File: src/rtl/clock_set_ctrl.sv
// Time-set controller for a 12-hour clock: converts mode/inc buttons into
// hour/minute advance pulses, with hold-to-repeat, inactivity timeout and digit blink.
module clock_set_ctrl #(
    parameter int HOLD_TICKS    = 500,
    parameter int RPT_TICKS     = 100,
    parameter int TIMEOUT_TICKS = 10000,
    parameter int BLINK_TICKS   = 250
) (
    input  logic       clk,
    input  logic       rst,
    input  logic       tick,
    input  logic       mode_btn,
    input  logic       inc_btn,
    output logic       adv_hr,
    output logic       adv_min,
    output logic       clr,
    output logic       hr_on,
    output logic       min_on,
    output logic [1:0] mode
);

    typedef enum logic [1:0] {
        RUN     = 2'b00,
        SET_HR  = 2'b01,
        SET_MIN = 2'b10,
        BAD     = 2'b11
    } state_t;

    localparam int HW = $clog2(HOLD_TICKS) + 1;
    localparam int RW = $clog2(RPT_TICKS) + 1;
    localparam int TW = $clog2(TIMEOUT_TICKS) + 1;
    localparam int BW = $clog2(BLINK_TICKS) + 1;

    localparam logic [HW-1:0] HOLD_LAST = HW'(HOLD_TICKS - 1);
    localparam logic [HW-1:0] HOLD_MAX  = HW'(HOLD_TICKS);
    localparam logic [RW-1:0] RPT_LAST  = RW'(RPT_TICKS - 1);
    localparam logic [TW-1:0] TO_LAST   = TW'(TIMEOUT_TICKS - 1);
    localparam logic [BW-1:0] BL_LAST   = BW'(BLINK_TICKS - 1);

    state_t        state_reg, state_next;
    logic [HW-1:0] hold_reg, hold_next;
    logic          rpt_reg, rpt_next;
    logic [RW-1:0] rcnt_reg, rcnt_next;
    logic [TW-1:0] to_reg, to_next;
    logic [BW-1:0] bcnt_reg, bcnt_next;
    logic          phase_reg, phase_next;
    logic          mode_q_reg, inc_q_reg;
    logic          adv_hr_reg, adv_hr_next;
    logic          adv_min_reg, adv_min_next;

    logic press_m, press_i, held, in_set, rpt_pulse, timeout;

    always_comb begin
        state_next   = state_reg;
        hold_next    = hold_reg;
        rpt_next     = rpt_reg;
        rcnt_next    = rcnt_reg;
        to_next      = to_reg;
        bcnt_next    = bcnt_reg;
        phase_next   = phase_reg;
        adv_hr_next  = 1'b0;
        adv_min_next = 1'b0;
        rpt_pulse    = 1'b0;
        timeout      = 1'b0;

        press_m = mode_btn & ~mode_q_reg;
        press_i = inc_btn & ~inc_q_reg;
        held    = inc_btn & inc_q_reg;
        in_set  = (state_reg == SET_HR) || (state_reg == SET_MIN);

        // Hold phase counts to HOLD_TICKS, then the repeat counter takes over.
        if (in_set && held) begin
            if (tick) begin
                if (!rpt_reg) begin
                    if (hold_reg == HOLD_LAST) begin
                        rpt_pulse = 1'b1;
                        rpt_next  = 1'b1;
                        rcnt_next = '0;
                        hold_next = HOLD_MAX;
                    end else begin
                        hold_next = hold_reg + 1'b1;
                    end
                end else if (rcnt_reg == RPT_LAST) begin
                    rpt_pulse = 1'b1;
                    rcnt_next = '0;
                end else begin
                    rcnt_next = rcnt_reg + 1'b1;
                end
            end
        end else begin
            hold_next = '0;
            rpt_next  = 1'b0;
            rcnt_next = '0;
        end

        if (in_set && tick) begin
            timeout = (to_reg == TO_LAST);
            to_next = to_reg + 1'b1;
            if (bcnt_reg == BL_LAST) begin
                bcnt_next  = '0;
                phase_next = ~phase_reg;
            end else begin
                bcnt_next = bcnt_reg + 1'b1;
            end
        end

        // Mode change outranks increments, which outrank the timeout.
        if (state_reg == BAD || press_m) begin
            state_next = (state_reg == RUN)    ? SET_HR :
                         (state_reg == SET_HR) ? SET_MIN : RUN;
            hold_next  = '0;
            rpt_next   = 1'b0;
            rcnt_next  = '0;
            to_next    = '0;
            bcnt_next  = '0;
            phase_next = 1'b1;
        end else if (in_set && (press_i || rpt_pulse)) begin
            adv_hr_next  = (state_reg == SET_HR);
            adv_min_next = (state_reg == SET_MIN);
            to_next      = '0;
            bcnt_next    = '0;
            phase_next   = 1'b1;
        end else if (timeout || !in_set) begin
            state_next = RUN;
            hold_next  = '0;
            rpt_next   = 1'b0;
            rcnt_next  = '0;
            to_next    = '0;
            bcnt_next  = '0;
            phase_next = 1'b1;
        end
    end

    always_ff @(posedge clk) begin
        if (!rst) begin
            state_reg   <= RUN;
            hold_reg    <= '0;
            rpt_reg     <= 1'b0;
            rcnt_reg    <= '0;
            to_reg      <= '0;
            bcnt_reg    <= '0;
            phase_reg   <= 1'b1;
            mode_q_reg  <= 1'b1;
            inc_q_reg   <= 1'b1;
            adv_hr_reg  <= 1'b0;
            adv_min_reg <= 1'b0;
        end else begin
            state_reg   <= state_next;
            hold_reg    <= hold_next;
            rpt_reg     <= rpt_next;
            rcnt_reg    <= rcnt_next;
            to_reg      <= to_next;
            bcnt_reg    <= bcnt_next;
            phase_reg   <= phase_next;
            mode_q_reg  <= mode_btn;
            inc_q_reg   <= inc_btn;
            adv_hr_reg  <= adv_hr_next;
            adv_min_reg <= adv_min_next;
        end
    end

    assign mode    = state_reg;
    assign clr     = (state_reg != RUN);
    assign adv_hr  = adv_hr_reg;
    assign adv_min = adv_min_reg;
    assign hr_on   = (state_reg == SET_HR)  ? phase_reg : 1'b1;
    assign min_on  = (state_reg == SET_MIN) ? phase_reg : 1'b1;

endmodule

File: config.mk
export PLATFORM = ihp-sg13g2
export DESIGN_NAME = clock_set_ctrl
export DESIGN_NICKNAME = d
export VERILOG_FILES = /design/src/rtl/clock_set_ctrl.sv
export SDC_FILE = /design/constraint.sdc
export NUM_CORES = 1
export LEC_CHECK = 0
export BUFFER_PORTS_ARGS = -buffer_cell sg13g2_buf_2
export CAP_MARGIN = 20
export CORE_MARGIN = 20
export CORE_UTILIZATION = 45
export DETAILED_ROUTE_END_ITERATION = 10
export PLACE_DENSITY = 0.63
export SLEW_MARGIN = 20
export SYNTH_ARGS = -nofsm -noshare
export SYNTH_HDL_FRONTEND = slang
export SYNTH_SLANG_ARGS = --single-unit
File: constraint.sdc
create_clock -name clk -period 1.35 [get_ports clk]
set_clock_uncertainty 0.05 [all_clocks]
set_input_delay 0.405 -clock clk [delete_from_list [all_inputs] [get_ports clk]]
set_output_delay 0.405 -clock clk [all_outputs]
set_load 0.05 [all_outputs]
# [Word-level counts from Yosys, hierarchy flattened]
# Cells that the tools add are included.
[word_totals] out_inout_bits=7 regBits=50 input_bits=5 elab_cells=79
[op_classes] mux=32 addsub=4 bitwise_logic=8 n_eq_ne=8 reduce_logical=16
[ops] operator="10-bit two-way mux" n=6
[ops] operator="8-bit two-way mux" n=7
[ops] operator="15-bit by 1-bit adder with 15-bit output (second input constant)" n=1
[ops] operator="15-bit by 14-bit == test with 1-bit output (second input constant)" n=1
[ops] operator="1-bit two-way mux" n=13
[ops] operator="10-bit by 1-bit adder with 10-bit output (second input constant)" n=1
[ops] operator="10-bit by 9-bit == test with 1-bit output (second input constant)" n=1
[ops] operator="2-bit two-way mux" n=5
[ops] operator="9-bit by 1-bit adder with 9-bit output (second input constant)" n=1
[ops] operator="9-bit by 8-bit == test with 1-bit output (second input constant)" n=1
[ops] operator="9-bit two-way mux" n=1
[ops] operator="8-bit by 1-bit adder with 8-bit output (second input constant)" n=1
[ops] operator="8-bit by 7-bit == test with 1-bit output (second input constant)" n=1
[ops] operator="1-bit inverter" n=5
[ops] operator="2-bit == test (second input constant)" n=2
[ops] operator="1-bit logical OR" n=4
[ops] operator="2-bit AND reduction" n=2
[ops] operator="2-bit nonzero test" n=2
[ops] operator="4-bit OR reduction" n=1
[ops] operator="1-bit AND" n=3
[ops] operator="1-bit logical AND" n=3
[ops] operator="3-bit OR reduction" n=1
[ops] operator="2-bit by 1-bit == test with 1-bit output (second input constant)" n=1
[ops] operator="2-bit logical NOT" n=1
[ops] operator="other kinds (3)" n=3

# [Longest topological paths before layout]
# Gate-level depths: netlist (run 1).
[depth] ltp_word=9 ltp_mapped=6

# [Worst setup path before layout (run 1)]
# Ideal clock, no wire load.
[synth_timing] path_kind="flip-flop to flip-flop" startpoint="register state_reg[0], in the netlist mode[0]" endpoint="register bcnt_reg[6]" slack_ns=-0.064 path_buffers=0 period_less_slack_ns=1.414 stages_incl_launch_ff=6 required_ns=1.183 arrival_ns=1.247 path_cell_list="dfrbpq_1 > xnor2_1 > nor3_1 > nand4_1 > xnor2_1 > and2_1"
[synth_between] elab_chain_cells=7
[synth_lines] item="start, declared" line_no="40" text="state_t state_reg, state_next;"
[synth_lines] item="start signal, assigned" line_no="148" text="state_reg <= state_next;"
[synth_lines] item="2-bit by 1-bit == test with 1-bit output or 2-bit == test (tied branches)" line_no="69" text="in_set = (state_reg == SET_HR) || (state_reg == SET_MIN);"
[synth_lines] item="1-bit logical OR" line_no="69"
[synth_lines] item="1-bit logical AND" line_no="72" text="if (in_set && held) begin"
[synth_lines] item="1-bit two-way mux" line_no="72"
[synth_lines] item="1-bit logical OR" line_no="117" text="end else if (in_set && (press_i || rpt_pulse)) begin"
[synth_lines] item="1-bit logical AND" line_no="117"
[synth_lines] item="4-bit OR reduction (no line)"
[synth_lines] item="end signal, assigned" line_no="153" text="bcnt_reg <= bcnt_next;"
[synth_lines] item="end, declared" line_no="45" text="logic [BW-1:0] bcnt_reg, bcnt_next;"
# Parallel ways exist; a longest one is shown, timed or not.
# A chain may end at the register's enable or synchronous reset.

# [Final worst setup path (run 1)]
[layout_timing] startpoint="register state_reg[1], in the netlist mode[1]" endpoint="output clr"
[layout_between] elab_chain_cells=1
[layout_lines] item="2-bit nonzero test" line_no="163" text="assign clr = (state_reg != RUN);"
[layout_lines] item="end, declared" line_no="16" text="output logic clr,"
# Every way passes these cells.

==> metrics.txt, run 1 <==
status completed; setup TNS 0 ns; part of the Yosys area used for sequential elements between 50 and 60%; Clock Path Buffers 2; post-layout util around three fifths; maximum clock frequency a little under 800 MHz; Routed Metal2 length ~4100 um; first drt pass iteration count 4; Worst Path Max Fanout 6; final setup fails 0; post-synth top area cell dfrbpq_1; Lkg Pwr 280 nW; Remaining DRCs 0; DR WL Metal3 around 2800 um; Layout area overhead 23.8%; crit share post-route 94.4%; # diodes 0; Routed WL around 7100 um; Netlist cell types 28; vias in the first global route a little over 2k; predominant post-synthesis flop cell dfrbpq_1; clock slew at reported path FFs roughly 0.04 ns; Peak VDD IR between 4 and 5 mV; vias per cell roughly 5.2; R2R depth 7; worst hold path cell count 2; post-synthesis register bit count 50; top cell type's share of synthesized area 52.4%; hold-fix buffers at CTS 0; wire per inst between 15 and 20 um; CTS Sinks 50; max cap viols 0; Hold Crit Class flop to flop; Worst Tran Pin Value between 0.2 and 0.3 ns; GPL Wtd Cong 0.453; Die Y-Extent about 140 um; Root Buffer Master buf_4; share of post-route cells with drive strength above 1 12.9%; Critical Path RT around 0.90 ns; Synth Instances between 200 and 300; total number of vias approximately 2.1k; Cell Pwr Density approximately 460 nW/um2; RSZ-0062 raised after global routing yes; max reg flops 15; die area between 20000 and 25000 um2; die width about 140 um; post-synthesis cell area approximately 4700 um2; drt first-iter violations 96; antenna viol nets, final 0; total power 2.63 mW; fin crit period ~1.3 ns; WS Path Type flop to output port; number of synthesis warnings 1; # Taps 0; initial antenna violation count 0; Critical Path Sink Type output port; Area contributors post-synth dfrbpq_1 (52%), xor2_1 (7.1%), nor2_1 (6.7%); clock latency on the worst-skew pair 0.23 ns; max-slew violation count 0; io pins 12; H-tree depth 3; initial core utilization approximately 47%; Mean Syn Cell Area 17.2 um2; PortBufs 11; Final #Nets 404; largest net degree at the start of global routing 9; Metal4 wire length between 100 and 150 um; num rows 26; first-pass GRT wire length between 10000 and 15000 um; core area ~10000 um2; max-fanout violation count 0; GRT Total Usage 5.11%; CTS tree done; final hold vios 0; Worst slew margin 89.3%; GRT overflow 0; post-place setup slack -0.112 ns; WP data arrival about 0.82 ns; Num CTS Buffers 9; setup ws final ~0.076 ns; Startpoint Class flop; DP Wirelength between 5000 and 6000 um
## cell usage after synthesis (all sizes together) (8+ instances only)
cell type   n
nand4      11
xor2       23
a21oi      10
dfrbpq     50
xnor2      14
inv        10
nor3        8
nand3      16
o21ai       8
nand2      16
and2       16
nor2       43
## layer usage
| layer | global-route usage, % | share of wire [%] | vias to the layer above |
|---|---|---|---|
| Metal5 | 0 | 0 | - |
| Metal4 | 0 | 1.8 | 0 |
| Metal3 | 7.75 | 40 | 21 |
| Metal2 | 13.4 | 58 | 884 |
| Metal1 | - | - | 1173 |
## through the flow
step / instance area [um2] / cells / hold slack [ns]
after global routing: 5790 / 403 / 0.269
after global placement: 5530 / 380 / 0.254
final: 5790 / 403 / 0.262
after CTS: 5690 / 395 / 0.268
after floorplan: 5070 / 320 / 0.240
after detailed placement: 5530 / 380 / 0.254
## final cells by class
cell class / count / area, um2
fill: 548 / 4170
sequential: 50 / 2460
multi-input combinational: 206 / 2170
timing repair buffer: 72 / 581
tie: 50 / 363
clock buffer: 9 / 131
inverter: 10 / 54.4
clock inverter: 6 / 32.7
## worst max-delay path, cell delays in order, from the launching register on
cell,delay (ns)
dfrbpq_2,0.22
buf_1,0.11
nor2_1,0.09
inv_1,0.04
buf_2,0.13
## what timing repair did
action                                  CTS  global route
setup buffers                             0             8
resized for setup                         0             8
endpoints found under the setup margin    0            34
## cells by family (layout without fill, tap and decap cells)
group	Yosys count	after routing	share of synthesized area, %
other cells	1	50	0.155
compound gates	24	24	5.20
flops	50	50	52.4
buf+inv	14	97	2.49
xor+xnor	37	37	11.5
simple gates	145	145	28.2
## report_power, final
group          switching (mW)  internal, mW  total [mW]
registers             0.00196          1.99        1.99
clock network           0.325         0.259       0.585
logic                  0.0399        0.0172      0.0571
## worst paths after layout
path	start	endpoint	slack (ns)
hold reg to reg	rcnt_reg[7]	rcnt_reg[7]	0.26
hold / removal	rcnt_reg[7]	rcnt_reg[7]	0.26
setup / recovery	mode[1]	clr	0.08
setup reg to reg	hold_reg[5]	bcnt_reg[5]	0.08
## placed cells by master (no fill, tap or decap), types with 5 or more instances in the layout
cell type	instances
tiehi	50
buf_1	49
dfrbpq_1	46
nor2_1	33
xor2_1	23
buf_2	20
inv_1	16
nand2_1	16
nand3_1	16
and2_1	16
xnor2_1	14
buf_4	12
nand4_1	11
a21oi_1	10
nor2_2	10
o21ai_1	8
nand2b_1	7
nor3_1	7
nand3b_1	6
and3_1	5
Power figures use the tool's default switching activity.
==> run 2: changes to the inputs <==
Settings changed: RECOVER_POWER from default to 100.
==> run 2 against run 1 <==
Compared with the run above:
- global-route usage unchanged
- worst hold slack better by 0.0042 ns
- sequential cell count unchanged
- register-to-register slack about the same
- count of clock-buffer cells in the layout unchanged
- die area unchanged
- setup slack worse by 0.023 ns
- non-clock buffer count unchanged
- wire length down 0.38%
==> metrics.txt, run 2 (same netlist as run 1, synthesis figures left out) <==
Hold Crit Class flop to flop; Critical Path Sink Type output port; Layout area overhead 23.1%; WP data arrival between 0.8 and 0.9 ns; PortBufs 11; vias in the first global route roughly 2k; largest stage delay on the critical path around 0.22 ns; CP cell instances buf_1 -> nor2b_2 -> nand2b_1 -> buf_2; DP Area ~5500 um2; WS Path Type flop to output port; Critical R2R Launch hold_reg[5]; Worst Tran Pin Value about 0.27 ns; Critical Path Source mode[1]; drt first-iter violations approximately 100; Design Area, Final 5750 um2; Critical Path RT 0.90 ns; Remaining DRCs 0; FF-to-FF setup slack ~0.07 ns; wire per inst between 15 and 20 um; Final #Nets about 400; Lkg Pwr between 200 and 300 nW; DR WL Metal3 between 2000 and 3000 um; Num CTS Buffers 9; Slowest cell on crit path dfrbpq_2; worst hold start rcnt_reg[7]; final instance count without filler cells 403; die area between 20000 and 25000 um2; Cell Pwr Density ~460 nW/um2; CTS tree done; CP bufs+invs 2; setup ws final ~0.053 ns; initial antenna violation count 0; Root Buffer Master buf_4; area occupied by multi-input gates 2160 um2; first drt pass iteration count 4; Critical R2R Capture bcnt_reg[5]; RSZ-0062 raised after global routing yes; hold-fix buffers at CTS 0; vias per cell 5.19; final hold vios 0; antenna viol nets, final 0; R2R depth 7; Placed Instances between 300 and 400; max-slew violation count 0; Metal4 wire length around 150 um; Clock Path Buffers 2; GPL Wtd Cong 0.453; initial core utilization a little under half; Routed Metal2 length 4070 um; commonest non-fill, non-tap cell in the layout buf_1; Die Y-Extent ~140 um; DP Wirelength approximately 5500 um; clock slew at reported path FFs around 0.04 ns; status completed; # diodes 0; Sequential Area 2460 um2; H-tree depth 3; max cap viols 0; final setup fails 0; Fill cells approximately 560; max-fanout violation count 0; post-place setup slack -0.112 ns; die width ~140 um; Routed WL between 7000 and 8000 um; share of post-route cells with drive strength above 1 around a tenth; critical path depth in cells 4; core area 9950 um2; commonest non-fill, non-tap cells in the layout buf_1 (57), tiehi (50), dfrbpq_1 (46), nor2_1 (35), xor2_1 (23); io pins 12; CTS Sinks 50; Worst slew margin a little under 90%; total number of vias 2091; Peak VDD IR between 4 and 5 mV; GRT overflow 0; CP top delay family buffers and inverters; num rows 26; clock latency on the worst-skew pair about 0.23 ns; GRT Total Usage 5.11%; first-pass GRT wire length about 12000 um; Startpoint Class flop; maximum clock frequency 771 MHz; # Taps 0; max reg flops 15; Worst Setup EP hr_on; fin crit period around 1.3 ns; crit share post-route 96.1%; largest net degree at the start of global routing 9; Worst Path Max Fanout 6
-- run 2: cell count changes in the layout (fill, tap and decap cells not counted) --
cell    delta
buf_2      -6
buf_1      +8
nor2_2     -2
nor2_1     +2
buf_4      -2
-- run 2: metrics by stage --
step                util, %  setup TNS, ns  power (mW)  hold WS (ns)
finish                 57.8              0        2.63         0.266
detailed placement     55.5          -3.25        2.08         0.254
CTS                    57.2              0        2.66         0.268
global placement       55.5          -2.64        2.07         0.254
floorplan                 -         -0.136        2.06         0.240
global route           57.8        -0.0657        2.73         0.269
-- run 2: final cells by class --
class / instances / share of cell area, %
clock buffers: 9 / 2.27
tie cells: 50 / 6.31
repair buffers: 72 / 9.65
flip-flops and latches: 50 / 42.7
clock inverters: 6 / 0.568
multi-input cells: 206 / 37.6
inverters: 10 / 0.946
-- run 2: worst min-delay path by stage --
stage	end	slack (ns)	cells past startpoint
5_1_grt	inc_q_reg	0.27	2
2_1_floorplan	rcnt_reg[7]	0.24	2
4_1_cts	rcnt_reg[7]	0.27	2
6_report	rcnt_reg[7]	0.27	2
3_5_place_dp	rcnt_reg[7]	0.25	2
3_3_place_gp	rcnt_reg[7]	0.25	2
-- run 2: worst reg2reg max path, stage by stage (launching register included) --
cell,delay [ns]
dfrbpq_1,0.19
nand4_1,0.19
or4_1,0.22
a221oi_1,0.16
buf_1,0.13
nor4_1,0.06
buf_2,0.10
and2_1,0.07
-- run 2: where the power goes --
part           total [mW]  internal [mW]  switching [mW]
logic              0.0564         0.0165          0.0398
clock network       0.585          0.259           0.326
registers            1.99           1.99         0.00196
total                2.63           2.27           0.368
-- run 2: repair_timing --
item	4_1_cts	5_1_grt
setup buffers	0	8
gates resized for setup	0	8
setup endpoints to repair	0	34
-- run 2: per-layer routing --
layer | global-route usage [%] | share of wire [%] | vias up
Metal5 | 0 | 0 | -
Metal4 | 0 | 2.1 | 0
Metal3 | 7.75 | 40 | 27
Metal2 | 13.4 | 58 | 891
Metal1 | - | - | 1173
==> run 3: changes to the inputs <==
Settings changed: SETUP_SLACK_MARGIN from default to 0.4.
==> run 3 against run 2 <==
Compared with the run above:
- sequential cell count stayed put
- non-clock buffer count is 8 higher
- die area stayed put
- first-iteration DRC count is 21% lower
- largest power group unchanged
- fmax is 1.8% higher
- setup slack better by 0.023 ns
- critical endpoint is now hold_reg[9]
- critical path type is now flop to flop
- total power is 0.43% higher
- count of clock-buffer cells in the layout stayed put
- core utilization is 3.4 points higher
==> metrics.txt, run 3 (same netlist as run 1, synthesis figures left out) <==
status completed; setup TNS 0 ns; share of post-route cells with drive strength above 1 17.0%; Placed Instances around 380; PortBufs 11; Lkg Pwr 268 nW; CTS tree done; WP data arrival between 1 and 1.5 ns; io pins 12; Slowest cell on crit path dfrbpq_2; max reg flops 15; CTS Sinks 50; H-tree depth 3; die width 142 um; # Taps 0; RSZ-0062 raised after global routing yes; GRT Total Usage between 5 and 6%; largest stage delay on the critical path ~0.23 ns; crit share post-route a little over nine tenths; WS Path Type flop to flop; clock latency on the worst-skew pair about 0.23 ns; final instance count without filler cells around 400; wire per inst 17.3 um; post-layout util 61.2%; Startpoint Class flop; first drt pass iteration count 4; crit-path most repeated cell buf_8; Peak VDD IR between 4 and 5 mV; hold-fix buffers at CTS 0; Design Area, Final around 6100 um2; vias per cell between 5 and 6; max cap viols 0; Critical Path Sink Type flop; commonest non-fill, non-tap cell in the layout buf_1; Layout area overhead 30.5%; fin crit period ~1.3 ns; antenna viol nets, final 0; max-slew violation count 0; largest net degree at the start of global routing 9; Worst Tran Pin Value about 0.23 ns; initial core utilization about 47%; first-pass GRT wire length 12200 um; final hold vios 0; Routed WL approximately 7000 um; Cell Pwr Density about 430 nW/um2; setup ws final 0.0764 ns; post-place setup slack -0.145 ns; Fill cells around 530; Final #Nets roughly 410; CP cell instances buf_8 -> and2_1 -> or3_1 -> nor3_1 -> o21ai_1 -> buf_1 -> buf_8 -> nor2_1; GPL Wtd Cong ~0.45; DP Area about 5600 um2; Remaining DRCs 0; initial antenna violation count 0; clock slew at reported path FFs ~0.050 ns; # diodes 0; Worst slew margin between 90% and 100%; drt first-iter violations 80; vias in the first global route around 2.2k; Hold Crit Class flop to flop; DP Wirelength about 5200 um; Die Y-Extent ~140 um; num rows 26; commonest non-fill, non-tap cells in the layout buf_1 (56), tiehi (50), dfrbpq_1 (46), nor2_1 (24), xor2_1 (23); core area between 9000 and 10000 um2; Worst Path Max Fanout 8; die area a little over 20000 um2; Num CTS Buffers 9; GRT overflow 0; total number of vias between 2k and 2.5k; Critical Path RT around 1.4 ns; Root Buffer Master buf_4; Clock Path Buffers 2; final setup fails 0; max-fanout violation count 0; maximum clock frequency 785 MHz
-- run 3: cell count changes in the layout (fill, tap and decap cells not counted), sizes merged --
cell and delta:
buf +8
-- run 3: timing repair --
| item | 4_1_cts | 5_1_grt |
|---|---|---|
| setup buffers | 11 | 7 |
| resized for setup | 32 | 14 |
| pin swaps | 10 | 11 |
| setup endpoints to repair | 55 | 55 |
-- run 3: final cells by class --
cell class | instances | area (um2) | share of cell area [%]
clock inverter | 6 | 32.7 | 0.536
timing repair buffer | 80 | 818 | 13.4
inverter | 10 | 56.2 | 0.923
multi-input combinational | 206 | 2240 | 36.7
clock buffer | 9 | 131 | 2.14
tie | 50 | 363 | 5.95
sequential | 50 | 2460 | 40.3
-- run 3: layer usage --
layer	track usage, %	vias up	routed length (um)
Metal3	8.32	30	3070
Metal5	0	-	2
Metal4	0	2	166
Metal1	-	1194	-
Metal2	13.4	872	3870
-- run 3: critical path, delay by kind of cell (launching register included) --
family          cells  cell delay [ns]
compound gates      1             0.09
flops               1             0.23
simple gates        4             0.49
buf+inv             3             0.31
-- run 3: final timing paths --
path,from,to,slack (ns),depth (start not counted)
min reg2reg,rcnt_reg[7],rcnt_reg[7],0.27,2
min,rcnt_reg[7],rcnt_reg[7],0.27,2
max,mode[0],hold_reg[9],0.08,8
max reg2reg,mode[0],hold_reg[9],0.08,8
-- run 3: stage by stage --
step	total power, mW	hold WS [ns]
2_1_floorplan	2.06	0.242
3_3_place_gp	2.08	0.254
3_5_place_dp	2.08	0.257
4_1_cts	2.67	0.272
5_1_grt	2.74	0.287
6_report	2.65	0.266
-- run 3: power breakdown --
group	total, mW	internal, mW	switching (mW)
Combinational	0.0721	0.0284	0.0437
Sequential	1.99	1.99	0.00239
Clock	0.580	0.259	0.321
